This run uses the ASAP7 PDK with modified .lib files. The gates' delay, capacitance and power values were changed, so the results differ from those of the original ASAP7. The other PDK files (.lef, .gds, wire RC) are unchanged.

===== src/rtl/wdt_pkg.sv =====
// Shared types and sizing helper for the watchdog reset controller.
package wdt_pkg;

    // Controller states.
    typedef enum logic [1:0] {
        IDLE    = 2'd0,
        PENDING = 2'd1,
        RESET   = 2'd2
    } wdt_state_e;

    // Sticky reset cause, encoded exactly as software reads it back.
    typedef enum logic [1:0] {
        CAUSE_NONE   = 2'b00,
        CAUSE_ACK_TO = 2'b01,
        CAUSE_STRIKE = 2'b10
    } wdt_cause_e;

    // Bits needed to hold an unsigned value up to load_val (at least 1).
    function automatic int cnt_width(input int load_val);
        return (load_val < 1) ? 1 : $clog2(load_val + 1);
    endfunction

endpackage


===== src/rtl/wdt_down_counter.sv =====
// Loadable down-counter that saturates at zero and flags when it gets there.
module wdt_down_counter
    import wdt_pkg::*;
#(
    parameter int MAX_VAL = 15,
    localparam int W = cnt_width(MAX_VAL)
) (
    input  logic         clk,
    input  logic         rstn,
    input  logic         load,
    input  logic [W-1:0] load_val,
    input  logic         en,
    output logic         zero
);

    logic [W-1:0] cnt;

    // Load has priority; enabled decrements stop at zero instead of wrapping.
    always_ff @(posedge clk or negedge rstn) begin
        if (!rstn)
            cnt <= '0;
        else if (load)
            cnt <= load_val;
        else if (en && (cnt != '0))
            cnt <= cnt - 1'b1;
    end

    assign zero = (cnt == '0);

endmodule


===== src/rtl/wdt_reset_controller.sv =====
// Turns watchdog timeouts into an acknowledged CPU interrupt and escalates to a
// stretched active-low system reset on ack timeout or strike limit.
module wdt_reset_controller
    import wdt_pkg::*;
#(
    parameter int MAX_STRIKES   = 3,
    parameter int ACK_WINDOW    = 64,
    parameter int RST_PULSE_LEN = 16,
    localparam int SW = $clog2(MAX_STRIKES + 1)
) (
    input  logic          clk,
    input  logic          rstn,
    input  logic          wdt_intr,
    input  logic          ack,
    input  logic          clr_cause,
    output logic          irq_out,
    output logic          sys_rstn_out,
    output logic [SW-1:0] strike_cnt,
    output logic [1:0]    reset_cause
);

    localparam int WIN_MAX = ACK_WINDOW - 1;
    localparam int PUL_MAX = RST_PULSE_LEN - 1;
    localparam int WIN_W   = cnt_width(WIN_MAX);
    localparam int PUL_W   = cnt_width(PUL_MAX);

    localparam logic [WIN_W-1:0] WIN_LOAD   = WIN_W'(WIN_MAX);
    localparam logic [PUL_W-1:0] PUL_LOAD   = PUL_W'(PUL_MAX);
    localparam logic [SW-1:0]    STRIKE_MAX = SW'(MAX_STRIKES);

    wdt_state_e    state, state_d;
    wdt_cause_e    cause_q, cause_d;
    logic          wdt_intr_q;
    logic          tmo_edge;
    logic [SW-1:0] strike_d, strike_base, strike_inc;
    logic          irq_d, rstn_d;
    logic          win_load, win_zero;
    logic          pul_load, pul_zero;

    // A timeout is the rising edge of the watchdog level; a level high at reset
    // release counts because wdt_intr_q comes out of reset low.
    assign tmo_edge = wdt_intr & ~wdt_intr_q;

    // clr_cause in the same cycle as an edge counts that edge from zero.
    assign strike_base = clr_cause ? '0 : strike_cnt;
    assign strike_inc  = (strike_base == STRIKE_MAX) ? strike_base : strike_base + 1'b1;

    assign reset_cause = cause_q;

    // Acknowledge window: runs only while PENDING.
    wdt_down_counter #(.MAX_VAL(WIN_MAX)) u_win_cnt (
        .clk      (clk),
        .rstn     (rstn),
        .load     (win_load),
        .load_val (WIN_LOAD),
        .en       (state == PENDING),
        .zero     (win_zero)
    );

    // Reset pulse stretcher: runs only while in RESET.
    wdt_down_counter #(.MAX_VAL(PUL_MAX)) u_pul_cnt (
        .clk      (clk),
        .rstn     (rstn),
        .load     (pul_load),
        .load_val (PUL_LOAD),
        .en       (state == RESET),
        .zero     (pul_zero)
    );

    // State register plus edge-detect history (history keeps tracking in RESET).
    always_ff @(posedge clk or negedge rstn) begin
        if (!rstn) begin
            state      <= IDLE;
            wdt_intr_q <= 1'b0;
        end else begin
            state      <= state_d;
            wdt_intr_q <= wdt_intr;
        end
    end

    // Registered outputs so every response lands one clock after its cause.
    always_ff @(posedge clk or negedge rstn) begin
        if (!rstn) begin
            irq_out      <= 1'b0;
            sys_rstn_out <= 1'b1;
            strike_cnt   <= '0;
            cause_q      <= CAUSE_NONE;
        end else begin
            irq_out      <= irq_d;
            sys_rstn_out <= rstn_d;
            strike_cnt   <= strike_d;
            cause_q      <= cause_d;
        end
    end

    // Next state and outputs; priority in PENDING is strike limit, ack, expiry.
    always_comb begin
        state_d  = state;
        irq_d    = irq_out;
        rstn_d   = sys_rstn_out;
        strike_d = strike_cnt;
        cause_d  = cause_q;
        win_load = 1'b0;
        pul_load = 1'b0;

        case (state)
            IDLE, PENDING: begin
                strike_d = tmo_edge ? strike_inc : strike_base;
                if (clr_cause)
                    cause_d = CAUSE_NONE;

                if (tmo_edge && (strike_inc == STRIKE_MAX)) begin
                    state_d  = RESET;
                    cause_d  = CAUSE_STRIKE;
                    irq_d    = 1'b0;
                    rstn_d   = 1'b0;
                    pul_load = 1'b1;
                end else if (state == PENDING) begin
                    // A non-limit edge here is counted but does not restart the window.
                    if (ack) begin
                        state_d = IDLE;
                        irq_d   = 1'b0;
                    end else if (win_zero) begin
                        state_d  = RESET;
                        cause_d  = CAUSE_ACK_TO;
                        irq_d    = 1'b0;
                        rstn_d   = 1'b0;
                        pul_load = 1'b1;
                    end
                end else if (tmo_edge) begin
                    state_d  = PENDING;
                    irq_d    = 1'b1;
                    win_load = 1'b1;
                end
            end

            RESET: begin
                // Edges, ack and clr_cause are all ignored until the pulse ends.
                irq_d  = 1'b0;
                rstn_d = 1'b0;
                if (pul_zero) begin
                    state_d  = IDLE;
                    rstn_d   = 1'b1;
                    strike_d = '0;
                end
            end

            default: begin
                state_d = IDLE;
                irq_d   = 1'b0;
                rstn_d  = 1'b1;
            end
        endcase
    end

endmodule


===== config.mk =====
export PLATFORM = asap7
export DESIGN_NAME = wdt_reset_controller
export DESIGN_NICKNAME = d
export VERILOG_FILES = /design/src/rtl/wdt_pkg.sv /design/src/rtl/wdt_down_counter.sv /design/src/rtl/wdt_reset_controller.sv
export SDC_FILE = /design/constraint.sdc
export NUM_CORES = 1
export LEC_CHECK = 0
export ABC_CLOCK_PERIOD_IN_PS = 180
export BC_NLDM_LIB_FILES = /design/modified/asap7sc7p5t_AO_RVT_FF_nldm_211120.lib /design/modified/asap7sc7p5t_INVBUF_RVT_FF_nldm_220122.lib /design/modified/asap7sc7p5t_OA_RVT_FF_nldm_211120.lib /design/modified/asap7sc7p5t_SIMPLE_RVT_FF_nldm_211120.lib /design/modified/asap7sc7p5t_SEQ_RVT_FF_nldm_220123.lib
export BUFFER_PORTS_ARGS = -buffer_cell BUFx2_ASAP7_75t_R
export CAP_MARGIN = 20
export CORE_MARGIN = 0.75
export CORE_UTILIZATION = 45
export CORNER = BC
export CTS_BUF_LIST = BUFx4_ASAP7_75t_R BUFx8_ASAP7_75t_R
export DETAILED_ROUTE_END_ITERATION = 10
export PLACE_DENSITY = 0.7
export SLEW_MARGIN = 20
export SYNTH_ARGS = -nofsm -noshare
export SYNTH_HDL_FRONTEND = slang
export SYNTH_SLANG_ARGS = --single-unit

===== constraint.sdc =====
# times in ps, capacitances in fF
create_clock -name clk -period 180 [get_ports clk]
set_clock_uncertainty 5 [all_clocks]
set_input_delay 27 -clock clk [delete_from_list [all_inputs] [get_ports clk]]
set_output_delay 27 -clock clk [all_outputs]
set_load 10 [all_outputs]

===== asap7_excerpts/config.mk =====
# From asap7/config.mk (excerpt)
# The design's config.mk overrides what is set with ?=.
export DONT_USE_CELLS          = *x1p*_ASAP7* *xp*_ASAP7*
export DONT_USE_CELLS          += SDF* ICG*
export IO_PLACER_H             ?= M4
export IO_PLACER_V             ?= M5
export PLACE_DENSITY ?= 0.60
export MIN_ROUTING_LAYER       ?= M2
export MIN_CLK_ROUTING_LAYER   ?= M4
export MAX_ROUTING_LAYER       ?= M7

===== asap7_excerpts/tech.lef =====
# From asap7/lef/asap7_tech_1x_201209.lef (excerpt)
LAYER M1
  TYPE ROUTING ;
  DIRECTION VERTICAL ;
  PITCH 0.036 ;
  WIDTH 0.018 ;
END M1
LAYER M2
  TYPE ROUTING ;
  DIRECTION HORIZONTAL ;
  WIDTH 0.018 ;
  PITCH 0.045 0.036 ;
END M2
LAYER M3
  TYPE ROUTING ;
  DIRECTION VERTICAL ;
  PITCH 0.036 ;
  WIDTH 0.018 ;
END M3
LAYER M4
  TYPE ROUTING ;
  DIRECTION HORIZONTAL ;
  PITCH 0.048 ;
  WIDTH 0.024 ;
END M4
LAYER M5
  TYPE ROUTING ;
  DIRECTION VERTICAL ;
  PITCH 0.048 ;
  WIDTH 0.024 ;
END M5
LAYER M6
  TYPE ROUTING ;
  DIRECTION HORIZONTAL ;
  PITCH 0.064 ;
  WIDTH 0.032 ;
END M6
LAYER M7
  TYPE ROUTING ;
  DIRECTION VERTICAL ;
  PITCH 0.064 ;
  WIDTH 0.032 ;
  TYPE ROUTING ;
  DIRECTION VERTICAL ;
END M7
# From asap7/lef/asap7sc7p5t_28_R_1x_220121a.lef (excerpt)
SITE asap7sc7p5t
  CLASS CORE ;
  SIZE 0.054 BY 0.270 ;
END asap7sc7p5t

===== asap7_excerpts/setRC.tcl =====
# From asap7/setRC.tcl (excerpt)
# kohm/um and fF/um, for estimates until the routed wires are extracted.
set_layer_rc -layer M2 -resistance 4.62311E-02 -capacitance 1.84542E-01
set_layer_rc -layer M3 -resistance 3.63251E-02 -capacitance 1.53955E-01
set_layer_rc -layer M4 -resistance 2.03083E-02 -capacitance 1.89434E-01
set_layer_rc -layer M5 -resistance 1.93005E-02 -capacitance 1.71593E-01
set_layer_rc -layer M6 -resistance 1.18619E-02 -capacitance 1.76146E-01
set_layer_rc -layer M7 -resistance 1.25311E-02 -capacitance 1.47030E-01
set_wire_rc -signal -resistance 3.23151E-02 -capacitance 1.73323E-01
set_wire_rc -clock -resistance 5.13971E-02 -capacitance 1.44549E-01

===== asap7_excerpts/modified/cells.lib =====
/* Modified .lib (not the original ASAP7 values) */
/* An excerpt, not the whole library; the values are the modified ones that the flow read. It holds,
   for a selection of cell families, the type with the most total area after synthesis of the first
   run. It also covers part of the worst setup path after synthesis of the first run. Some of that
   path's arcs have their delay table, with only the index points near the path's slews and loads.
   Where several tables fit an arc's edges, the slowest sets its delay; tables that set no delay on
   this path are left out. The other tables are samples, cut to their first index points. Units and
   nominal conditions, the same in each file, are given once. Other cells, attributes and tables are
   omitted. */
/* /design/modified/asap7sc7p5t_AO_RVT_FF_nldm_211120.lib (modified) */
library (asap7sc7p5t_AO_RVT_FF_nldm_211120) {
  delay_model : table_lookup;
  capacitive_load_unit (1,ff);
  leakage_power_unit : "1pW";
  time_unit : "1ps";
  voltage_unit : "1V";
  nom_voltage : 0.77;
  lu_table_template (delay_template_7x7_x1) {
    variable_1 : input_net_transition;
    variable_2 : total_output_net_capacitance;
  }
  power_lut_template (power_template_7x7_x1) {
    variable_1 : input_transition_time;
    variable_2 : total_output_net_capacitance;
  }
  cell (AO21x1_ASAP7_75t_R) {
    area : 0.08748;
    leakage_power () {
      value : 63.9718;
    }
    pin (Y) {
      direction : output;
      function : "(A1 * A2) + (B)";
      internal_power () {
        related_pin : "B";
        when : "(!A1 * !A2)";
        rise_power (power_template_7x7_x1) {
          index_1 ("5, 10, 20");
          index_2 ("0.72, 1.44, 2.88");
          values ( \
            "0.0996504, 0.104338, 0.108404", \
            "0.0948656, 0.0987232, 0.102931", \
            "0.092064, 0.0955608, 0.100005" \
          );
        }
      }
    }
    pin (A1) {
      direction : input;
      capacitance : 0.446406;
    }
    pin (A2) {
      direction : input;
      capacitance : 0.456605;
    }
    pin (B) {
      direction : input;
      capacitance : 0.456813;
    }
  }
  cell (AO32x1_ASAP7_75t_R) {
    area : 0.11664;
    pin (Y) {
      direction : output;
      function : "(A1 * A2 * A3) + (B1 * B2)";
      timing () {
        related_pin : "A3";
        timing_sense : positive_unate;
        timing_type : combinational;
        when : "(A1 * A2 * !B1 * !B2)";
        cell_rise (delay_template_7x7_x1) {
          index_1 ("10, 20");
          index_2 ("0.72, 1.44");
          values ( \
            "21.0481, 24.0327", \
            "22.5071, 25.4881" \
          );
        }
      }
    }
    pin (A1) {
      direction : input;
      capacitance : 0.400272;
    }
    pin (A2) {
      direction : input;
      capacitance : 0.338211;
    }
    pin (A3) {
      direction : input;
      capacitance : 0.372563;
    }
    pin (B1) {
      direction : input;
      capacitance : 0.349854;
    }
    pin (B2) {
      direction : input;
      capacitance : 0.319024;
    }
  }
}
/* /design/modified/asap7sc7p5t_INVBUF_RVT_FF_nldm_220122.lib (modified) */
library (asap7sc7p5t_INVBUF_RVT_FF_nldm_211120) {
  lu_table_template (delay_template_7x7_x1) {
    variable_1 : input_net_transition;
    variable_2 : total_output_net_capacitance;
  }
  power_lut_template (power_template_7x7_x1) {
    variable_1 : input_transition_time;
    variable_2 : total_output_net_capacitance;
  }
  cell (BUFx3_ASAP7_75t_R) {
    area : 0.08748;
    leakage_power () {
      value : 66.5371;
    }
    pin (Y) {
      direction : output;
      function : "A";
      timing () {
        related_pin : "A";
        timing_sense : positive_unate;
        timing_type : combinational;
        cell_rise (delay_template_7x7_x1) {
          index_1 ("5, 10, 20");
          index_2 ("1.44, 2.88");
          values ( \
            "12.875, 14.7305", \
            "14.5719, 16.4031", \
            "17.5663, 19.4195" \
          );
        }
      }
    }
    pin (A) {
      direction : input;
      capacitance : 0.672708;
    }
  }
  cell (INVx1_ASAP7_75t_R) {
    area : 0.04374;
    leakage_power () {
      value : 16.6343;
    }
    pin (Y) {
      direction : output;
      function : "!A";
      timing () {
        related_pin : "A";
        timing_sense : negative_unate;
        timing_type : combinational;
        cell_rise (delay_template_7x7_x1) {
          index_1 ("5, 10, 20");
          index_2 ("0.72, 1.44, 2.88");
          values ( \
            "3.91253, 5.40021, 8.31334", \
            "5.02593, 6.66703, 9.56703", \
            "6.60162, 8.7815, 12.2165" \
          );
        }
      }
      internal_power () {
        related_pin : "A";
        rise_power (power_template_7x7_x1) {
          index_1 ("5, 10");
          index_2 ("0.72, 1.44, 2.88");
          values ( \
            "0.118647, 0.122195, 0.125107", \
            "0.114236, 0.116372, 0.118533" \
          );
        }
      }
    }
    pin (A) {
      direction : input;
      capacitance : 0.50595;
    }
  }
}
/* /design/modified/asap7sc7p5t_OA_RVT_FF_nldm_211120.lib (modified) */
library (asap7sc7p5t_OA_RVT_FF_nldm_211120) {
  lu_table_template (delay_template_7x7_x1) {
    variable_1 : input_net_transition;
    variable_2 : total_output_net_capacitance;
  }
  cell (OA21x2_ASAP7_75t_R) {
    area : 0.10206;
    leakage_power () {
      value : 65.1162;
    }
    pin (Y) {
      direction : output;
      function : "(A1 * B) + (A2 * B)";
      timing () {
        related_pin : "A1";
        timing_sense : positive_unate;
        timing_type : combinational;
        cell_rise (delay_template_7x7_x1) {
          index_1 ("5, 10, 20");
          index_2 ("1.44, 2.88");
          values ( \
            "12.9397, 15.0333", \
            "14.1488, 16.2429", \
            "16.4669, 18.5395" \
          );
        }
      }
    }
    pin (A1) {
      direction : input;
      capacitance : 0.636908;
    }
    pin (A2) {
      direction : input;
      capacitance : 0.667945;
    }
    pin (B) {
      direction : input;
      capacitance : 0.655411;
    }
  }
}
/* /design/modified/asap7sc7p5t_SIMPLE_RVT_FF_nldm_211120.lib (modified) */
library (asap7sc7p5t_SIMPLE_RVT_FF_nldm_250407) {
  lu_table_template (delay_template_7x7) {
    variable_1 : input_net_transition;
    variable_2 : total_output_net_capacitance;
  }
  cell (AND3x1_ASAP7_75t_R) {
    area : 0.08748;
    cell_leakage_power : 46.4273;
    leakage_power () {
      value : 46.4273;
    }
    pin (Y) {
      direction : output;
      function : "(A * B * C)";
    }
    pin (A) {
      direction : input;
      capacitance : 0.692521;
    }
    pin (B) {
      direction : input;
      capacitance : 0.649194;
    }
    pin (C) {
      direction : input;
      capacitance : 0.684142;
    }
  }
  cell (AND5x2_ASAP7_75t_R) {
    area : 0.2916;
    pin (Y) {
      direction : output;
      function : "(A * B * C * D * E)";
      timing () {
        related_pin : "E";
        timing_sense : positive_unate;
        timing_type : combinational;
        cell_rise (delay_template_7x7) {
          index_1 ("10, 20");
          index_2 ("5.76, 11.52, 23.04");
          values ( \
            "31.21, 38.9366, 52.6725", \
            "32.2576, 39.984, 53.7286" \
          );
        }
      }
    }
    pin (A) {
      direction : input;
      capacitance : 1.15183;
    }
    pin (B) {
      direction : input;
      capacitance : 1.10092;
    }
    pin (C) {
      direction : input;
      capacitance : 1.13461;
    }
    pin (D) {
      direction : input;
      capacitance : 1.09932;
    }
    pin (E) {
      direction : input;
      capacitance : 1.08689;
    }
  }
  cell (NAND2x1_ASAP7_75t_R) {
    area : 0.08748;
    cell_leakage_power : 57.688;
    leakage_power () {
      value : 57.688;
    }
    pin (Y) {
      direction : output;
      function : "(!A) + (!B)";
      timing () {
        related_pin : "A";
        timing_sense : negative_unate;
        timing_type : combinational;
        cell_rise (delay_template_7x7) {
          index_1 ("5, 10");
          index_2 ("0.72, 1.44");
          values ( \
            "9.53858, 12.0014", \
            "11.5546, 14.0321" \
          );
        }
      }
    }
    pin (A) {
      direction : input;
      capacitance : 1.04661;
    }
    pin (B) {
      direction : input;
      capacitance : 1.04813;
    }
  }
  cell (NOR2x1_ASAP7_75t_R) {
    area : 0.08748;
    cell_leakage_power : 25.6888;
    leakage_power () {
      value : 25.6888;
    }
    pin (Y) {
      direction : output;
      function : "(!A * !B)";
      timing () {
        related_pin : "A";
        timing_sense : negative_unate;
        timing_type : combinational;
        cell_rise (delay_template_7x7) {
          index_1 ("5, 10, 20");
          index_2 ("0.72, 1.44");
          values ( \
            "7.34494, 9.38989", \
            "8.66425, 10.7745", \
            "10.3639, 12.8799" \
          );
        }
      }
    }
    pin (A) {
      direction : input;
      capacitance : 1.10033;
    }
    pin (B) {
      direction : input;
      capacitance : 1.11523;
    }
  }
  cell (OR3x1_ASAP7_75t_R) {
    area : 0.08748;
    cell_leakage_power : 42.2279;
    leakage_power () {
      value : 42.2279;
    }
    pin (Y) {
      direction : output;
      function : "(A) + (B) + (C)";
      timing () {
        related_pin : "A";
        timing_sense : positive_unate;
        timing_type : combinational;
        cell_rise (delay_template_7x7) {
          index_1 ("5, 10");
          index_2 ("0.72, 1.44, 2.88");
          values ( \
            "7.68886, 9.2909, 12.2937", \
            "8.77199, 10.3761, 13.3846" \
          );
        }
      }
    }
    pin (A) {
      direction : input;
      capacitance : 0.509882;
    }
    pin (B) {
      direction : input;
      capacitance : 0.478286;
    }
    pin (C) {
      direction : input;
      capacitance : 0.504089;
    }
  }
  cell (TIEHIx1_ASAP7_75t_R) {
    area : 0.04374;
    cell_leakage_power : 0.423775;
    leakage_power () {
      value : 0.423775;
    }
    pin (H) {
      direction : output;
      function : "1";
    }
  }
  cell (XNOR2x2_ASAP7_75t_R) {
    area : 0.16038;
    cell_leakage_power : 89.5317;
    leakage_power () {
      value : 89.5317;
    }
    pin (Y) {
      direction : output;
      function : "(A * B) + (!A * !B)";
      timing () {
        related_pin : "A";
        timing_sense : non_unate;
        timing_type : combinational;
        cell_rise (delay_template_7x7) {
          index_1 ("5, 10");
          index_2 ("1.44, 2.88, 5.76");
          values ( \
            "27.3706, 30.3636, 35.737", \
            "28.8957, 31.8958, 37.2639" \
          );
        }
      }
    }
    pin (A) {
      direction : input;
      capacitance : 1.09306;
    }
    pin (B) {
      direction : input;
      capacitance : 1.02448;
    }
  }
}
/* /design/modified/asap7sc7p5t_SEQ_RVT_FF_nldm_220123.lib (modified) */
library (asap7sc7p5t_SEQ_RVT_FF_nldm_220123) {
  lu_table_template (delay_template_7x7) {
    variable_1 : input_net_transition;
    variable_2 : total_output_net_capacitance;
  }
  power_lut_template (passive_power_template_7x1) {
    variable_1 : input_transition_time;
  }
  cell (DFFASRHQNx1_ASAP7_75t_R) {
    area : 0.37908;
    leakage_power () {
      value : 74.3617;
    }
    pin (QN) {
      direction : output;
      function : "IQN";
      timing () {
        related_pin : "CLK";
        timing_sense : non_unate;
        timing_type : rising_edge;
        cell_rise (delay_template_7x7) {
          index_1 ("5, 10");
          index_2 ("1.44, 2.88");
          values ( \
            "43.3091, 49.5468", \
            "44.9411, 51.1817" \
          );
        }
      }
    }
    pin (CLK) {
      direction : input;
      capacitance : 0.402522;
      internal_power () {
        when : "(!D * !RESETN * !SETN * !QN)";
        rise_power (passive_power_template_7x1) {
          index_1 ("5, 10, 20");
          values ( \
            "0.16725, 0.16483, 0.162486" \
          );
        }
      }
    }
    pin (D) {
      direction : input;
      capacitance : 0.498743;
    }
    pin (RESETN) {
      direction : input;
      capacitance : 0.642327;
    }
    pin (SETN) {
      direction : input;
      capacitance : 0.931568;
    }
    ff (IQN,IQNN) {
      clear : "!SETN";
      clocked_on : "CLK";
      next_state : "!D";
      preset : "!RESETN";
    }
  }
}

The following results are with the modified .lib, not the original.
Word-level counts from Yosys, hierarchy flattened
Index checks and enable logic that the tools add are counted.
- register bits after elaboration: 19
- input port bits: 5
- word-level logic and storage cells: 79
- add/subtract/negate cells: 3
- eq/ne operators: 10
- muxes and demuxes: 40
- bitwise gates (word level): 2
- reductions and logical operators: 16
- operators by type and width (cell ; number):
    2-bit two-way mux ; 14
    1-bit two-way mux ; 19
    6-bit two-way mux ; 2
    4-bit two-way mux ; 2
    2-bit case mux with 2 select lines ; 2
    2-bit == test, second input constant ; 3
    6-bit logical NOT ; 1
    3-bit by 2-bit inequality test with 1-bit output, second input constant ; 2
    3-bit AND reduction ; 2
    2-bit nonzero test ; 3
    6-bit nonzero test ; 1
    6-bit by 1-bit subtractor with 6-bit output, second input constant ; 1
    5-bit inequality test, second input constant ; 1
    4-bit logical NOT ; 1
    4-bit by 3-bit inequality test with 1-bit output, second input constant ; 1
    2-bit AND reduction ; 2
    4-bit nonzero test ; 1
    4-bit by 1-bit subtractor with 4-bit output, second input constant ; 1
    1-bit logical AND ; 3
    3-bit inequality test, second input constant ; 1
    2-bit by 1-bit adder with 2-bit output, second input constant ; 1
    2-bit by 1-bit == test with 1-bit output, second input constant ; 1
    2-bit logical NOT ; 1
    2-bit inequality test, second input constant ; 1
    4 further kinds ; 4

Logic depth before layout (Yosys ltp)
Gate-level depths: netlist of the first run.
- word-level depth: 8
- depth in mapped cells: 5
- depth with buffers taken out: 4

Hierarchy
A second synthesis of the first run with hierarchy kept.
- cell total of the unflattened synthesis: 127
- area total of the unflattened synthesis: 18.225 µm²
- by module, submodules not included (module ; times used ; cells an instance ; area each (µm²) ; seq. area each (µm²)):
    wdt_reset_controller ; 1 ; 61 ; 8.223 ; 3.412
    wdt_down_counter at u_win_cnt ; 1 ; 40 ; 6.255 ; 2.274
    wdt_down_counter at u_pul_cnt ; 1 ; 26 ; 3.747 ; 1.516

Worst setup path before layout of the first run
OpenSTA, ideal clock, no wires.
- path kind: register to register
- from: reg u_win_cnt.cnt[0]
- to: reg cause_q[0], in the netlist reset_cause[0]
- arrival time: 138.5 ps
- data required time: 159.4 ps
- slack: 20.9 ps
- cell stages (with the launch flop): 5
- path buffers: 1
- path through: DFFASRHQNx1 AND4x2 AND5x2 AO32x1 BUFx3
- cells in the longest elaborated chain, start to end: 5
- RTL lines (what ; RTL line ; RTL):
    start: declaration ; wdt_down_counter.sv:16 ; logic [W-1:0] cnt;
    start signal: assignment ; wdt_down_counter.sv:23 ; cnt <= load_val;
    start signal: assignment ; wdt_down_counter.sv:25 ; cnt <= cnt - 1'b1;
    6-bit logical NOT ; wdt_down_counter.sv:28 ; assign zero = (cnt == '0);
    2-bit two-way mux ; wdt_reset_controller.sv:123 ; end else if (win_zero) begin
    2-bit two-way mux ; wdt_reset_controller.sv:120 ; if (ack) begin
    2-bit two-way mux ; wdt_reset_controller.sv:118 ; end else if (state == PENDING) begin
    2-bit two-way mux ; wdt_reset_controller.sv:112 ; if (tmo_edge && (strike_inc == STRIKE_MAX)) begin
    end signal: assignment ; wdt_reset_controller.sv:92 ; cause_q <= cause_d;
    end: declaration ; wdt_reset_controller.sv:32 ; wdt_cause_e cause_q, cause_d;
Every way passes these cells.
A chain may end at the register's enable or synchronous reset.

Worst setup path after layout of the first run
- from: reg strike_cnt[1]
- to: out strike_cnt[1]
- RTL lines (what ; RTL line ; RTL):
    start: declaration ; wdt_reset_controller.sv:18 ; output logic [SW-1:0] strike_cnt,
    start signal: assignment ; wdt_reset_controller.sv:91 ; strike_cnt <= strike_d;
No word-level cell between the ends.

The excerpt's cells in the synthesized netlist of the first run
- instances and area (cell type ; number ; area (µm²)):
    DFFASRHQNx1 ; 19 ; 7.203
    AO21x1 ; 8 ; 0.700
    INVx1 ; 16 ; 0.700
    AND3x1 ; 7 ; 0.612
    OR3x1 ; 7 ; 0.612
    NAND2x1 ; 6 ; 0.525
    OA21x2 ; 4 ; 0.408
    XNOR2x2 ; 2 ; 0.321
    AND5x2 ; 1 ; 0.292
    BUFx3 ; 2 ; 0.175
    NOR2x1 ; 2 ; 0.175
    AO32x1 ; 1 ; 0.117
    TIEHIx1 ; 1 ; 0.044
    other types (17) ; 27 ; 3.178
    all cells ; 103 ; 15.061

Cell delays on the worst setup path before layout of the first run
OpenSTA, ideal clock, no wires.
- path kind: register to register
- launch clock arrival: 0.0 ps
- arcs (cell type ; timing arc ; transitions ; input slew (ps) ; fanout ; load (fF) ; arc delay (ps) ; arrival at the output (ps)):
    DFFASRHQNx1 ; CLK->QN ; rise->rise ; 0.0 ; 4 ; 2.54 ; 46.4 ; 46.4
    AND4x2 ; A->Y ; rise->rise ; 27.1 ; 3 ; 3.06 ; 28.0 ; 74.5
    AND5x2 ; E->Y ; rise->rise ; 14.7 ; 4 ; 3.26 ; 28.3 ; 102.8
    AO32x1 ; A3->Y ; rise->rise ; 15.1 ; 1 ; 0.67 ; 21.6 ; 124.4
    BUFx3 ; A->Y ; rise->rise ; 12.4 ; 1 ; 0.50 ; 14.1 ; 138.5
- arrival time: 138.5 ps
- data required time: 159.4 ps
- slack: 20.9 ps

The following results are with the modified .lib, not the original.
==> impl_metrics.tcl, run 1 <==
set metrics [dict create \
    status "finished clean" \
    post-route-min-period_ps 166.4 \
    synth-seq-area-share_pct 47.82 \
    root_buffer "BUFx4" \
    postSynth.topFlopCell "DFFASRHQNx1" \
    layout-drive-gt1-share_pct 27.66 \
    yosys.area_share.xor_xnor_pct 2.130 \
    netlist_top_cells_count "19 x DFFASRHQNx1, 16 x INVx1, 8 x AO21x1, 7 x AND3x1, 7 x OR3x1" \
    initial_drt_pass_iterations 4 \
    min_delay_worst_endpoint "state[0]$_DFFE_PN0P_" \
    report.final.slew_viol_count 0 \
    final.setup.tns_ps 0 \
    final_hold_viol_count 0 \
    synthCells 103 \
    drt_iter0_drc 47 \
    worst_hold_path.num_cells 4 \
    initial_core_util_pct 45.97 \
    clk_pin_slew_ps 16 \
    cpMaxStageDelayCell "DFFASRHQNx1" \
    worst_ir_drop_vdd_mv 8.483 \
    power_density_nw_per_um2 18510 \
    clk-insertion-delay-late_ps 41 \
    m2_length_um 99 \
    dp_hpwl_um 188.5 \
    num_antenna_cells 0 \
    die_height_um 7.285 \
    cts.htree.levels 1 \
    crit_fanout 4 \
    fin_nets 147 \
    asyncSetResetFlopFracSynth_pct 100.0 \
    post-cts-setup-buffer-count 0 \
    synth_compound_area_share_pct 14.71 \
    slew_headroom_pct 78.72 \
    ant_nets 0 \
    io_pins 11 \
    ys_seq_elements 19 \
    numClockSinks 19 \
    holdCritStartpoint "ack" \
    critPathArrivalTime_ps 134 \
    drt-wirelength-per-cell_um 1.339 \
    die_span_in_x_um 7.285 \
    critical_path_buf_inv_count 2 \
    hold_path.class "primary input to flop" \
    finalInstanceArea_sq_um 18.52 \
    setup.worst_path.end_class "output pin" \
    route.m3.wl_um 121 \
    critical-path-top-delay-family "flip-flops" \
    detail_route.wirelength_um 245 \
    finalWeightedCongestion 0.4689 \
    report.final.setup_viol 0 \
    crit_path_cell_trace "INVx1 > BUFx2" \
    yosys.area_share.simple_pct 27.88 \
    gr-total-overflow 0 \
    rr_endpoint "u_pul_cnt.cnt[0]$_DFFE_PN0P_" \
    wl_m4_um 19 \
    die-area_sq_um 53.07 \
    netlist.top_cell.by_area "DFFASRHQNx1" \
    synthesis.area_sq_um 15.06 \
    criticalPathCategory "flop to output pin" \
    synth.area.top_cells "DFFASRHQNx1 48%, AO21x1 4.6%, INVx1 4.6%" \
    unrepaired_setup_endpoints_after_global_routing "false" \
    dominant_combinational_cell_family_by_area_after_synthesis "simple AND/OR/NAND/NOR gates" \
    num_rows 21 \
    period_share_pct 92.44 \
    drc_errors 0 \
    synth_cell_type_count 30 \
    maxCapViolations 0 \
    synth_fa_ha_area_share_pct 0 \
    clock_tree.buffer_depth 2 \
    placement.io_buffers 10 \
    area_growth_syn_to_layout_pct 22.94 \
    synth.avg_cell_area_sq_um 0.1462 \
    worst_r2r_path_depth 4 \
    tritoncts "done" \
    setup_crit_start "strike_cnt[1]$_DFFE_PN0P_" \
    post-synth-top-count-cell "DFFASRHQNx1" \
    largest_net_degree_at_the_start_of_global_routing 19 \
    worst_pin_slew_ps 68.09 \
    critPathLaunchType "flop" \
    synthDominantCellAreaShare_pct 47.82 \
    total_leakage_power_nw 5.119 \
    grt_pass1_vias 1006 \
    regToRegStartpoint "u_win_cnt.cnt[0]$_DFFE_PN0P_" \
    timing.reg2reg.setup_slack_ps 15 \
    viasPerCell 5.612 \
    via_count 1027 \
    placeableCoreArea_sq_um 32.76 \
    cts-buffers-inserted 3 \
    global_route.usage.total_pct 6.592 \
    synth-warning-count 1 \
    max_freq_ghz 6.010 \
    critical-path-max-stage-delay_ps 53 \
    grt_first_pass_wirelength_um 430 \
    worstPathRequired_ps 148 \
    dpl_cell_area_sq_um 17.66 \
]
[kinds of logic (layout without fill, tap and decap cells)]
logic type                Yosys count  in the layout
xor gates and xnor gates            2              2
other                               1             19
AOI/OAI and AO/OA                  20             20
DFF                                19             19
buffers and inverters              20             40
and+or+nand+nor                    41             41
[through the flow]
step / setup WS, ps / power (mW) / utilization (%) / cells / hold slack (ps)
2_1_floorplan: 20.91 / 0.2368 / - / 121 / -5.597
3_3_place_gp: 19.36 / 0.2630 / 53.89 / 172 / 29.06
3_5_place_dp: 16.12 / 0.2660 / 53.89 / 172 / 29.48
4_1_cts: 13.48 / 0.3442 / 56.52 / 183 / 6.894
5_1_grt: 8.619 / 0.3604 / 56.52 / 183 / 7.736
6_report: 13.62 / 0.3428 / 56.52 / 183 / 7.128
[flip-flops by register name (all words and copies together), names as in the netlist]
name,flops
wdt_intr_q,1
reset_cause,2
u_pul_cnt.cnt,4
state,2
u_win_cnt.cnt,6
strike_cnt,2
sys_rstn_out,1
irq_out,1
[where the power goes]
part / total [mW] / switching (mW) / internal (mW)
clock network: 0.0757 / 0.0423 / 0.0333
registers: 0.126 / 0.0342 / 0.0914
logic: 0.142 / 0.0842 / 0.0573
[worst register-to-register path, delay by kind of cell, from the launching register on]
kind	cells	stage delay (ps)
AOI/OAI and AO/OA	1	14
DFF	1	54
and+or+nand+nor	3	78
[layer usage]
metal | vias to the layer above | track usage (%) | part of all wire (%)
M1 | 413 | - | -
M2 | 560 | 15.30 | 40
M3 | 47 | 13.24 | 49
M4 | 7 | 1.635 | 7.8
M5 | 0 | 2.322 | 2.0
M6 | 0 | 0 | 0
M7 | - | 0 | 0
[timing repair]
item,4_1_cts,5_1_grt
hold buffers,7,0
resized for setup,0,0
endpoints found under the hold margin,21,0
[worst max-delay path by stage]
stage / to / slack, ps / cells after the start
2_1_floorplan: reset_cause[0]$_DFFE_PN0P_ / 21 / 4
3_3_place_gp: u_pul_cnt.cnt[1]$_DFFE_PN0P_ / 19 / 4
3_5_place_dp: u_pul_cnt.cnt[0]$_DFFE_PN0P_ / 16 / 4
4_1_cts: u_pul_cnt.cnt[0]$_DFFE_PN0P_ / 13 / 4
5_1_grt: u_pul_cnt.cnt[0]$_DFFE_PN0P_ / 9 / 4
6_report: strike_cnt[1] / 14 / 2
[cell type report]
class,count,area [sq um]
clock buffers,3,0.3062
tie cells,19,0.8311
flip-flops and latches,19,7.203
multi-input cells,63,6.736
fillers,189,14.24
clock inverters,1,0.04374
inverters,17,0.7582
repair buffers,19,1.414
well taps,42,1.225
[cell usage in the layout, fill, tap and decap left out]
| cell type | synthesis | layout |
|---|---|---|
| INVx1 | 16 | 17 |
| BUFx4 | 0 | 3 |
| AND4x1 | 6 | 6 |
| BUFx3 | 2 | 2 |
| OR4x1 | 1 | 1 |
| OAI21x1 | 2 | 2 |
| OR3x1 | 7 | 7 |
| BUFx2 | 0 | 17 |
| AND4x2 | 1 | 1 |
| DFFASRHQNx1 | 19 | 19 |
| NAND3x1 | 2 | 2 |
| AO22x2 | 1 | 1 |
| OR2x2 | 1 | 1 |
| NOR2x1 | 2 | 2 |
| AND3x1 | 7 | 7 |
| AOI221x1 | 1 | 1 |
| AO32x1 | 1 | 1 |
| OA211x2 | 1 | 1 |
| OR3x2 | 1 | 1 |
| OA21x2 | 4 | 4 |
| XNOR2x2 | 2 | 2 |
| INVx2 | 1 | 1 |
| AND2x2 | 3 | 3 |
| AND5x1 | 2 | 2 |
| AND5x2 | 1 | 1 |
| AOI21x1 | 1 | 1 |
| TIEHIx1 | 1 | 19 |
| NAND2x1 | 6 | 6 |
| AOI211x1 | 1 | 1 |
| NAND2x2 | 1 | 1 |
| AO21x1 | 8 | 8 |
(Power assumes the default switching activity.)
==> run 2: changes to the inputs <==
--- a/config.mk
+++ b/config.mk
@@ -15,6 +15,7 @@
 export CTS_BUF_LIST = BUFx4_ASAP7_75t_R BUFx8_ASAP7_75t_R
 export DETAILED_ROUTE_END_ITERATION = 10
 export PLACE_DENSITY = 0.7
+export RECOVER_POWER = 100
 export SLEW_MARGIN = 20
 export SYNTH_ARGS = -nofsm -noshare
 export SYNTH_HDL_FRONTEND = slang
The following results are with the modified .lib, not the original.
==> impl_metrics.tcl, run 2 (synthesized netlist as in run 1, its figures left out) <==
set metrics [dict create \
    fin_nets 147 \
    regToRegStartpoint "u_win_cnt.cnt[0]$_DFFE_PN0P_" \
    finalInstanceArea_sq_um 18.49 \
    setup_crit_start "strike_cnt[1]$_DFFE_PN0P_" \
    final_hold_viol_count 0 \
    timing.reg2reg.setup_slack_ps 14 \
    unrepaired_setup_endpoints_after_global_routing "false" \
    placeableCoreArea_sq_um 32.76 \
    clock_tree.buffer_depth 2 \
    cpMaxStageDelayCell "DFFASRHQNx1" \
    power_density_nw_per_um2 18540 \
    initial_drt_pass_iterations 2 \
    critPathArrivalTime_ps 134 \
    largest_registers "u_win_cnt.cnt x6, u_pul_cnt.cnt x4" \
    num_rows 21 \
    placement.io_buffers 10 \
    critical-path-max-stage-delay_ps 53 \
    die_span_in_x_um 7.285 \
    finalWeightedCongestion 0.4689 \
    largest-register "u_win_cnt.cnt" \
    slew_headroom_pct 78.47 \
    final.setup.tns_ps 0 \
    root_buffer "BUFx4" \
    critPathLaunchType "flop" \
    die-area_sq_um 53.07 \
    report.final.slew_viol_count 0 \
    clk-insertion-delay-late_ps 41 \
    detail_route.wirelength_um 249 \
    die_height_um 7.285 \
    layout-drive-gt1-share_pct 26.24 \
    grt.m4_usage_pct 1.635 \
    worstPathRequired_ps 148 \
    hold_path.class "primary input to flop" \
    final_util_pct 56.43 \
    largest_net_degree_at_the_start_of_global_routing 19 \
    num_antenna_cells 0 \
    clk_pin_slew_ps 16 \
    area_growth_syn_to_layout_pct 22.75 \
    worst_ir_drop_vdd_mv 8.457 \
    holdCritStartpoint "ack" \
    criticalPathCategory "flop to output pin" \
    drt-wirelength-per-cell_um 1.361 \
    io_pins 11 \
    maxCapViolations 0 \
    max_freq_ghz 6.008 \
    layout.cells.most_common_list "19 x DFFASRHQNx1, 19 x TIEHIx1, 17 x INVx1, 17 x BUFx2" \
    dp_hpwl_um 188.5 \
    cts-buffers-inserted 3 \
    tritoncts "done" \
    largest_register_ffs 6 \
    total_leakage_power_nw 5.078 \
    report.final.setup_viol 0 \
    status "finished clean" \
    post_cts_resize_count 0 \
    cts.htree.levels 1 \
    grtUsagem3_pct 13.24 \
    crit_fanout 4 \
    drt_iter0_drc 27 \
    grt_pass1_vias 1006 \
    viasPerCell 5.765 \
    initial_core_util_pct 45.97 \
    grt-busiest-layer "M2" \
    period_share_pct 92.48 \
    numClockSinks 19 \
    grt_first_pass_wirelength_um 430 \
    worst_pin_slew_ps 68.89 \
    ant_nets 0 \
    setup.worst_path.end_class "output pin" \
    dpl_cell_area_sq_um 17.66 \
    m2_routing_resource_usage_after_global_routing_pct 15.30 \
    crit_path_cell_trace "INVx1 > BUFx2" \
    post-route-min-period_ps 166.5 \
    global_route.usage.total_pct 6.592 \
    via_count 1055 \
    drc_errors 0 \
    post-cts-setup-buffer-count 0 \
    gr-total-overflow 0 \
]
-- run 2: cell types whose count changed in the layout (fill, tap and decap cells not counted) --
cell and change:
OR3x1 +1, OR3x2 -1, AND4x2 -1, AND4x1 +1
-- run 2: per-layer routing --
layer  vias to the layer above  routed length (um)
M1                         413                   -
M2                         592                 102
M3                          43                 123
M4                           7                  18
M5                           0                   5
M6                           0                   0
M7                           -                   0
-- run 2: cell type report --
cell class | instances | area [sq um]
timing repair buffer | 19 | 1.414
multi-input combinational | 63 | 6.707
tie | 19 | 0.8311
clock inverter | 1 | 0.04374
inverter | 17 | 0.7582
tap | 42 | 1.225
sequential | 19 | 7.203
clock buffer | 3 | 0.3062
fill | 191 | 14.27
-- run 2: worst paths after layout --
| path | endpoint | cells past startpoint |
|---|---|---|
| max | strike_cnt[1] | 2 |
| min in group asynchronous | sys_rstn_out$_DFFE_PN1P_ | 4 |
| max reg2reg | u_pul_cnt.cnt[0]$_DFFE_PN0P_ | 4 |
| min reg2reg | strike_cnt[0]$_DFFE_PN0P_ | 1 |
| max in group asynchronous | u_win_cnt.cnt[5]$_DFFE_PN0P_ | 5 |
| min | state[0]$_DFFE_PN0P_ | 4 |
-- run 2: worst max-delay path: cells and delay by family (launching register included) --
family | cells | cell delay (ps)
flops | 1 | 53
buf+inv | 2 | 39
-- run 2: repair_timing --
action / CTS / global route
endpoints found under the setup margin: 0 / 0
hold buffers: 7 / 0
hold endpoints to repair: 21 / 0
-- run 2: per-stage QoR --
| step | worst slack (ps) | hold slack (ps) | power, mW | cells |
|---|---|---|---|---|
| floorplan | 20.91 | -5.597 | 0.2368 | 121 |
| global placement | 19.36 | 29.06 | 0.2630 | 172 |
| detailed placement | 16.12 | 29.48 | 0.2660 | 172 |
| CTS | 13.48 | 6.894 | 0.3442 | 183 |
| global route | 7.528 | 7.736 | 0.3607 | 183 |
| finish | 13.54 | 7.628 | 0.3427 | 183 |
-- run 2: power by group --
group | internal (mW) | leakage (nW) | switching (mW) | total, mW
combinational | 0.0573 | 4.10 | 0.0842 | 0.142
clock | 0.0333 | 0.125 | 0.0418 | 0.0751
sequential | 0.0915 | 0.856 | 0.0346 | 0.126
total | 0.182 | 5.08 | 0.161 | 0.343
==> run 3: changes to the inputs <==
--- a/config.mk
+++ b/config.mk
@@ -14,7 +14,7 @@
 export CORNER = BC
 export CTS_BUF_LIST = BUFx4_ASAP7_75t_R BUFx8_ASAP7_75t_R
 export DETAILED_ROUTE_END_ITERATION = 10
-export PLACE_DENSITY = 0.7
+export PLACE_DENSITY = 0.65
 export RECOVER_POWER = 100
 export SLEW_MARGIN = 20
 export SYNTH_ARGS = -nofsm -noshare
The following results are with the modified .lib, not the original.
==> impl_metrics.tcl, run 3 (synthesized netlist as in run 1, its figures left out) <==
set metrics [dict create \
    status "finished clean" \
    setup.worst_path.end_class "flop" \
    report.final.setup_viol 0 \
    worst_hold_path.num_cells 4 \
    drt-wirelength-per-cell_um 1.415 \
    clockPowerShare_pct 22.1 \
    grt_pass1_vias 990 \
    initial_drt_pass_iterations 2 \
    cts.htree.levels 1 \
    total_leakage_power_nw 5.042 \
    power.share.sequential_pct 36.8 \
    placeableCoreArea_sq_um 32.76 \
    viasPerCell 5.984 \
    crit_fanout 5 \
    drt_iter0_drc 22 \
    area_growth_syn_to_layout_pct 21.59 \
    wl_m4_um 26 \
    final.setup.tns_ps 0 \
    critPathArrivalTime_ps 193 \
    layout-drive-gt1-share_pct 25.53 \
    power_density_nw_per_um2 18800 \
    min_delay_worst_endpoint "state[0]$_DFFE_PN0P_" \
    filler_cell_count 191 \
    clk_pin_slew_ps 15 \
    numClockSinks 19 \
    largest_registers "u_win_cnt.cnt x6, u_pul_cnt.cnt x4" \
    slew_headroom_pct 79.11 \
    worst_pin_slew_ps 66.86 \
    power_switching_share_pct 47.13 \
    critical-path-max-stage-delay_ps 54 \
    largest-register "u_win_cnt.cnt" \
    die_height_um 7.285 \
    worstPathRequired_ps 203 \
    critPathLaunchType "flop" \
    clock_tree.buffer_depth 2 \
    final_hold_viol_count 0 \
    detail_route.wirelength_um 259 \
    regToRegStartpoint "u_win_cnt.cnt[1]$_DFFE_PN0P_" \
    criticalPathCategory "flop to flop" \
    tritoncts "done" \
    placement.io_buffers 10 \
    cts-buffers-inserted 3 \
    cpMaxStageDelayCell "DFFASRHQNx1" \
    finalInstanceArea_sq_um 18.31 \
    worst_ir_drop_vdd_mv 8.184 \
    crit_path_cell_trace "AND4x1 > AND5x1 > OAI21x1 > NAND2x1" \
    clk-insertion-delay-late_ps 42 \
    holdCritStartpoint "ack" \
    cellInternalPower_uw 182.1 \
    m2_length_um 95 \
    drc_errors 0 \
    gr-total-overflow 0 \
    global_route.usage.total_pct 6.898 \
    root_buffer "BUFx4" \
    die_span_in_x_um 7.285 \
    worst_r2r_path_depth 4 \
    num_antenna_cells 0 \
    post-route-min-period_ps 170.0 \
    max_freq_ghz 5.882 \
    hold_path.class "primary input to flop" \
    part_of_the_power_in_combinational_logic_pct 41.1 \
    dp_hpwl_um 189.3 \
    dpl_cell_area_sq_um 17.66 \
    top_layer_used "M5" \
    net-switching-power_uw 162.3 \
    fin_nets 147 \
    ant_nets 0 \
    largest_register_ffs 6 \
    die-area_sq_um 53.07 \
    largest_net_degree_at_the_start_of_global_routing 18 \
    initial_core_util_pct 45.97 \
    unrepaired_setup_endpoints_after_global_routing "false" \
    maxCapViolations 0 \
    route.m3.wl_um 133 \
    num_rows 21 \
    grt_first_pass_wirelength_um 454 \
    via_count 1095 \
    report.final.slew_viol_count 0 \
    period_share_pct 94.44 \
    finalWeightedCongestion 0.4827 \
    rr_endpoint "u_pul_cnt.cnt[3]$_DFFE_PN0P_" \
    io_pins 11 \
    post-cts-setup-buffer-count 0 \
    timing.reg2reg.setup_slack_ps 10 \
    layout.cells.most_common_list "19 x DFFASRHQNx1, 19 x TIEHIx1, 17 x INVx1, 17 x BUFx2" \
]
==> run 3: cell types whose count changed in the layout (fill, tap and decap cells not counted) <==
| cell | before | now |
|---|---|---|
| AND5x2 | 1 | 0 |
| AND5x1 | 2 | 3 |
==> run 3: cell type report <==
type | instances | area [sq um] | share of cell area, %
Tie cell | 19 | 0.8311 | 4.538
Clock buffer | 3 | 0.3062 | 1.672
Timing Repair Buffer | 19 | 1.414 | 7.723
Sequential cell | 19 | 7.203 | 39.33
Inverter | 17 | 0.7582 | 4.140
Clock inverter | 1 | 0.04374 | 0.2389
Tap cell | 42 | 1.225 | 6.688
Multi-Input combinational cell | 63 | 6.532 | 35.67
==> run 3: layer usage <==
| layer | vias up | GRT usage, % |
|---|---|---|
| M1 | 413 | - |
| M2 | 616 | 15.85 |
| M3 | 58 | 14.26 |
| M4 | 8 | 1.881 |
| M5 | 0 | 1.892 |
| M6 | 0 | 0 |
| M7 | - | 0 |
==> run 3: how the worst max path moves through the flow <==
stage | to | slack [ps] | start
floorplan | reset_cause[0]$_DFFE_PN0P_ | 21 | u_win_cnt.cnt[0]$_DFFE_PN0P_
global route | u_pul_cnt.cnt[0]$_DFFE_PN0P_ | 5 | u_win_cnt.cnt[1]$_DFFE_PN0P_
global placement | u_pul_cnt.cnt[3]$_DFFE_PN0P_ | 17 | u_win_cnt.cnt[1]$_DFFE_PN0P_
finish | u_pul_cnt.cnt[3]$_DFFE_PN0P_ | 10 | u_win_cnt.cnt[1]$_DFFE_PN0P_
detailed placement | u_pul_cnt.cnt[0]$_DFFE_PN0P_ | 16 | u_win_cnt.cnt[1]$_DFFE_PN0P_
CTS | strike_cnt[1] | 12 | strike_cnt[1]$_DFFE_PN0P_
==> run 3: power groups by stage <==
stage	clock network [mW]	logic, mW	registers (mW)
3_3_place_gp	0	0.137	0.128
4_1_cts	0.0768	0.142	0.127
6_report	0.0762	0.141	0.127
5_1_grt	0.0815	0.150	0.130
3_5_place_dp	0	0.138	0.128
2_1_floorplan	0	0.112	0.125
==> run 3: through the flow <==
stage	util, %	cells	worst slack [ps]	total power [mW]	hold WS [ps]
2_1_floorplan	-	121	20.91	0.2368	-5.597
3_3_place_gp	53.89	172	17.43	0.2652	29.21
3_5_place_dp	53.89	172	16.31	0.2669	29.60
4_1_cts	56.52	183	11.86	0.3458	7.983
5_1_grt	55.90	183	4.848	0.3610	8.188
6_report	55.90	183	10.00	0.3444	7.507
==> run 3: repair_timing <==
| item | CTS | global route |
|---|---|---|
| hold endpoints to repair | 21 | 0 |
| hold buffers | 7 | 0 |
| gates resized for setup | 0 | 0 |
| setup endpoints to repair | 0 | 0 |
==> run 3: critical path: cells and delay by family (launching register included) <==
family | cells | cell delay (ps)
AOI/OAI and AO/OA | 1 | 15
DFF | 1 | 54
and+or+nand+nor | 3 | 81
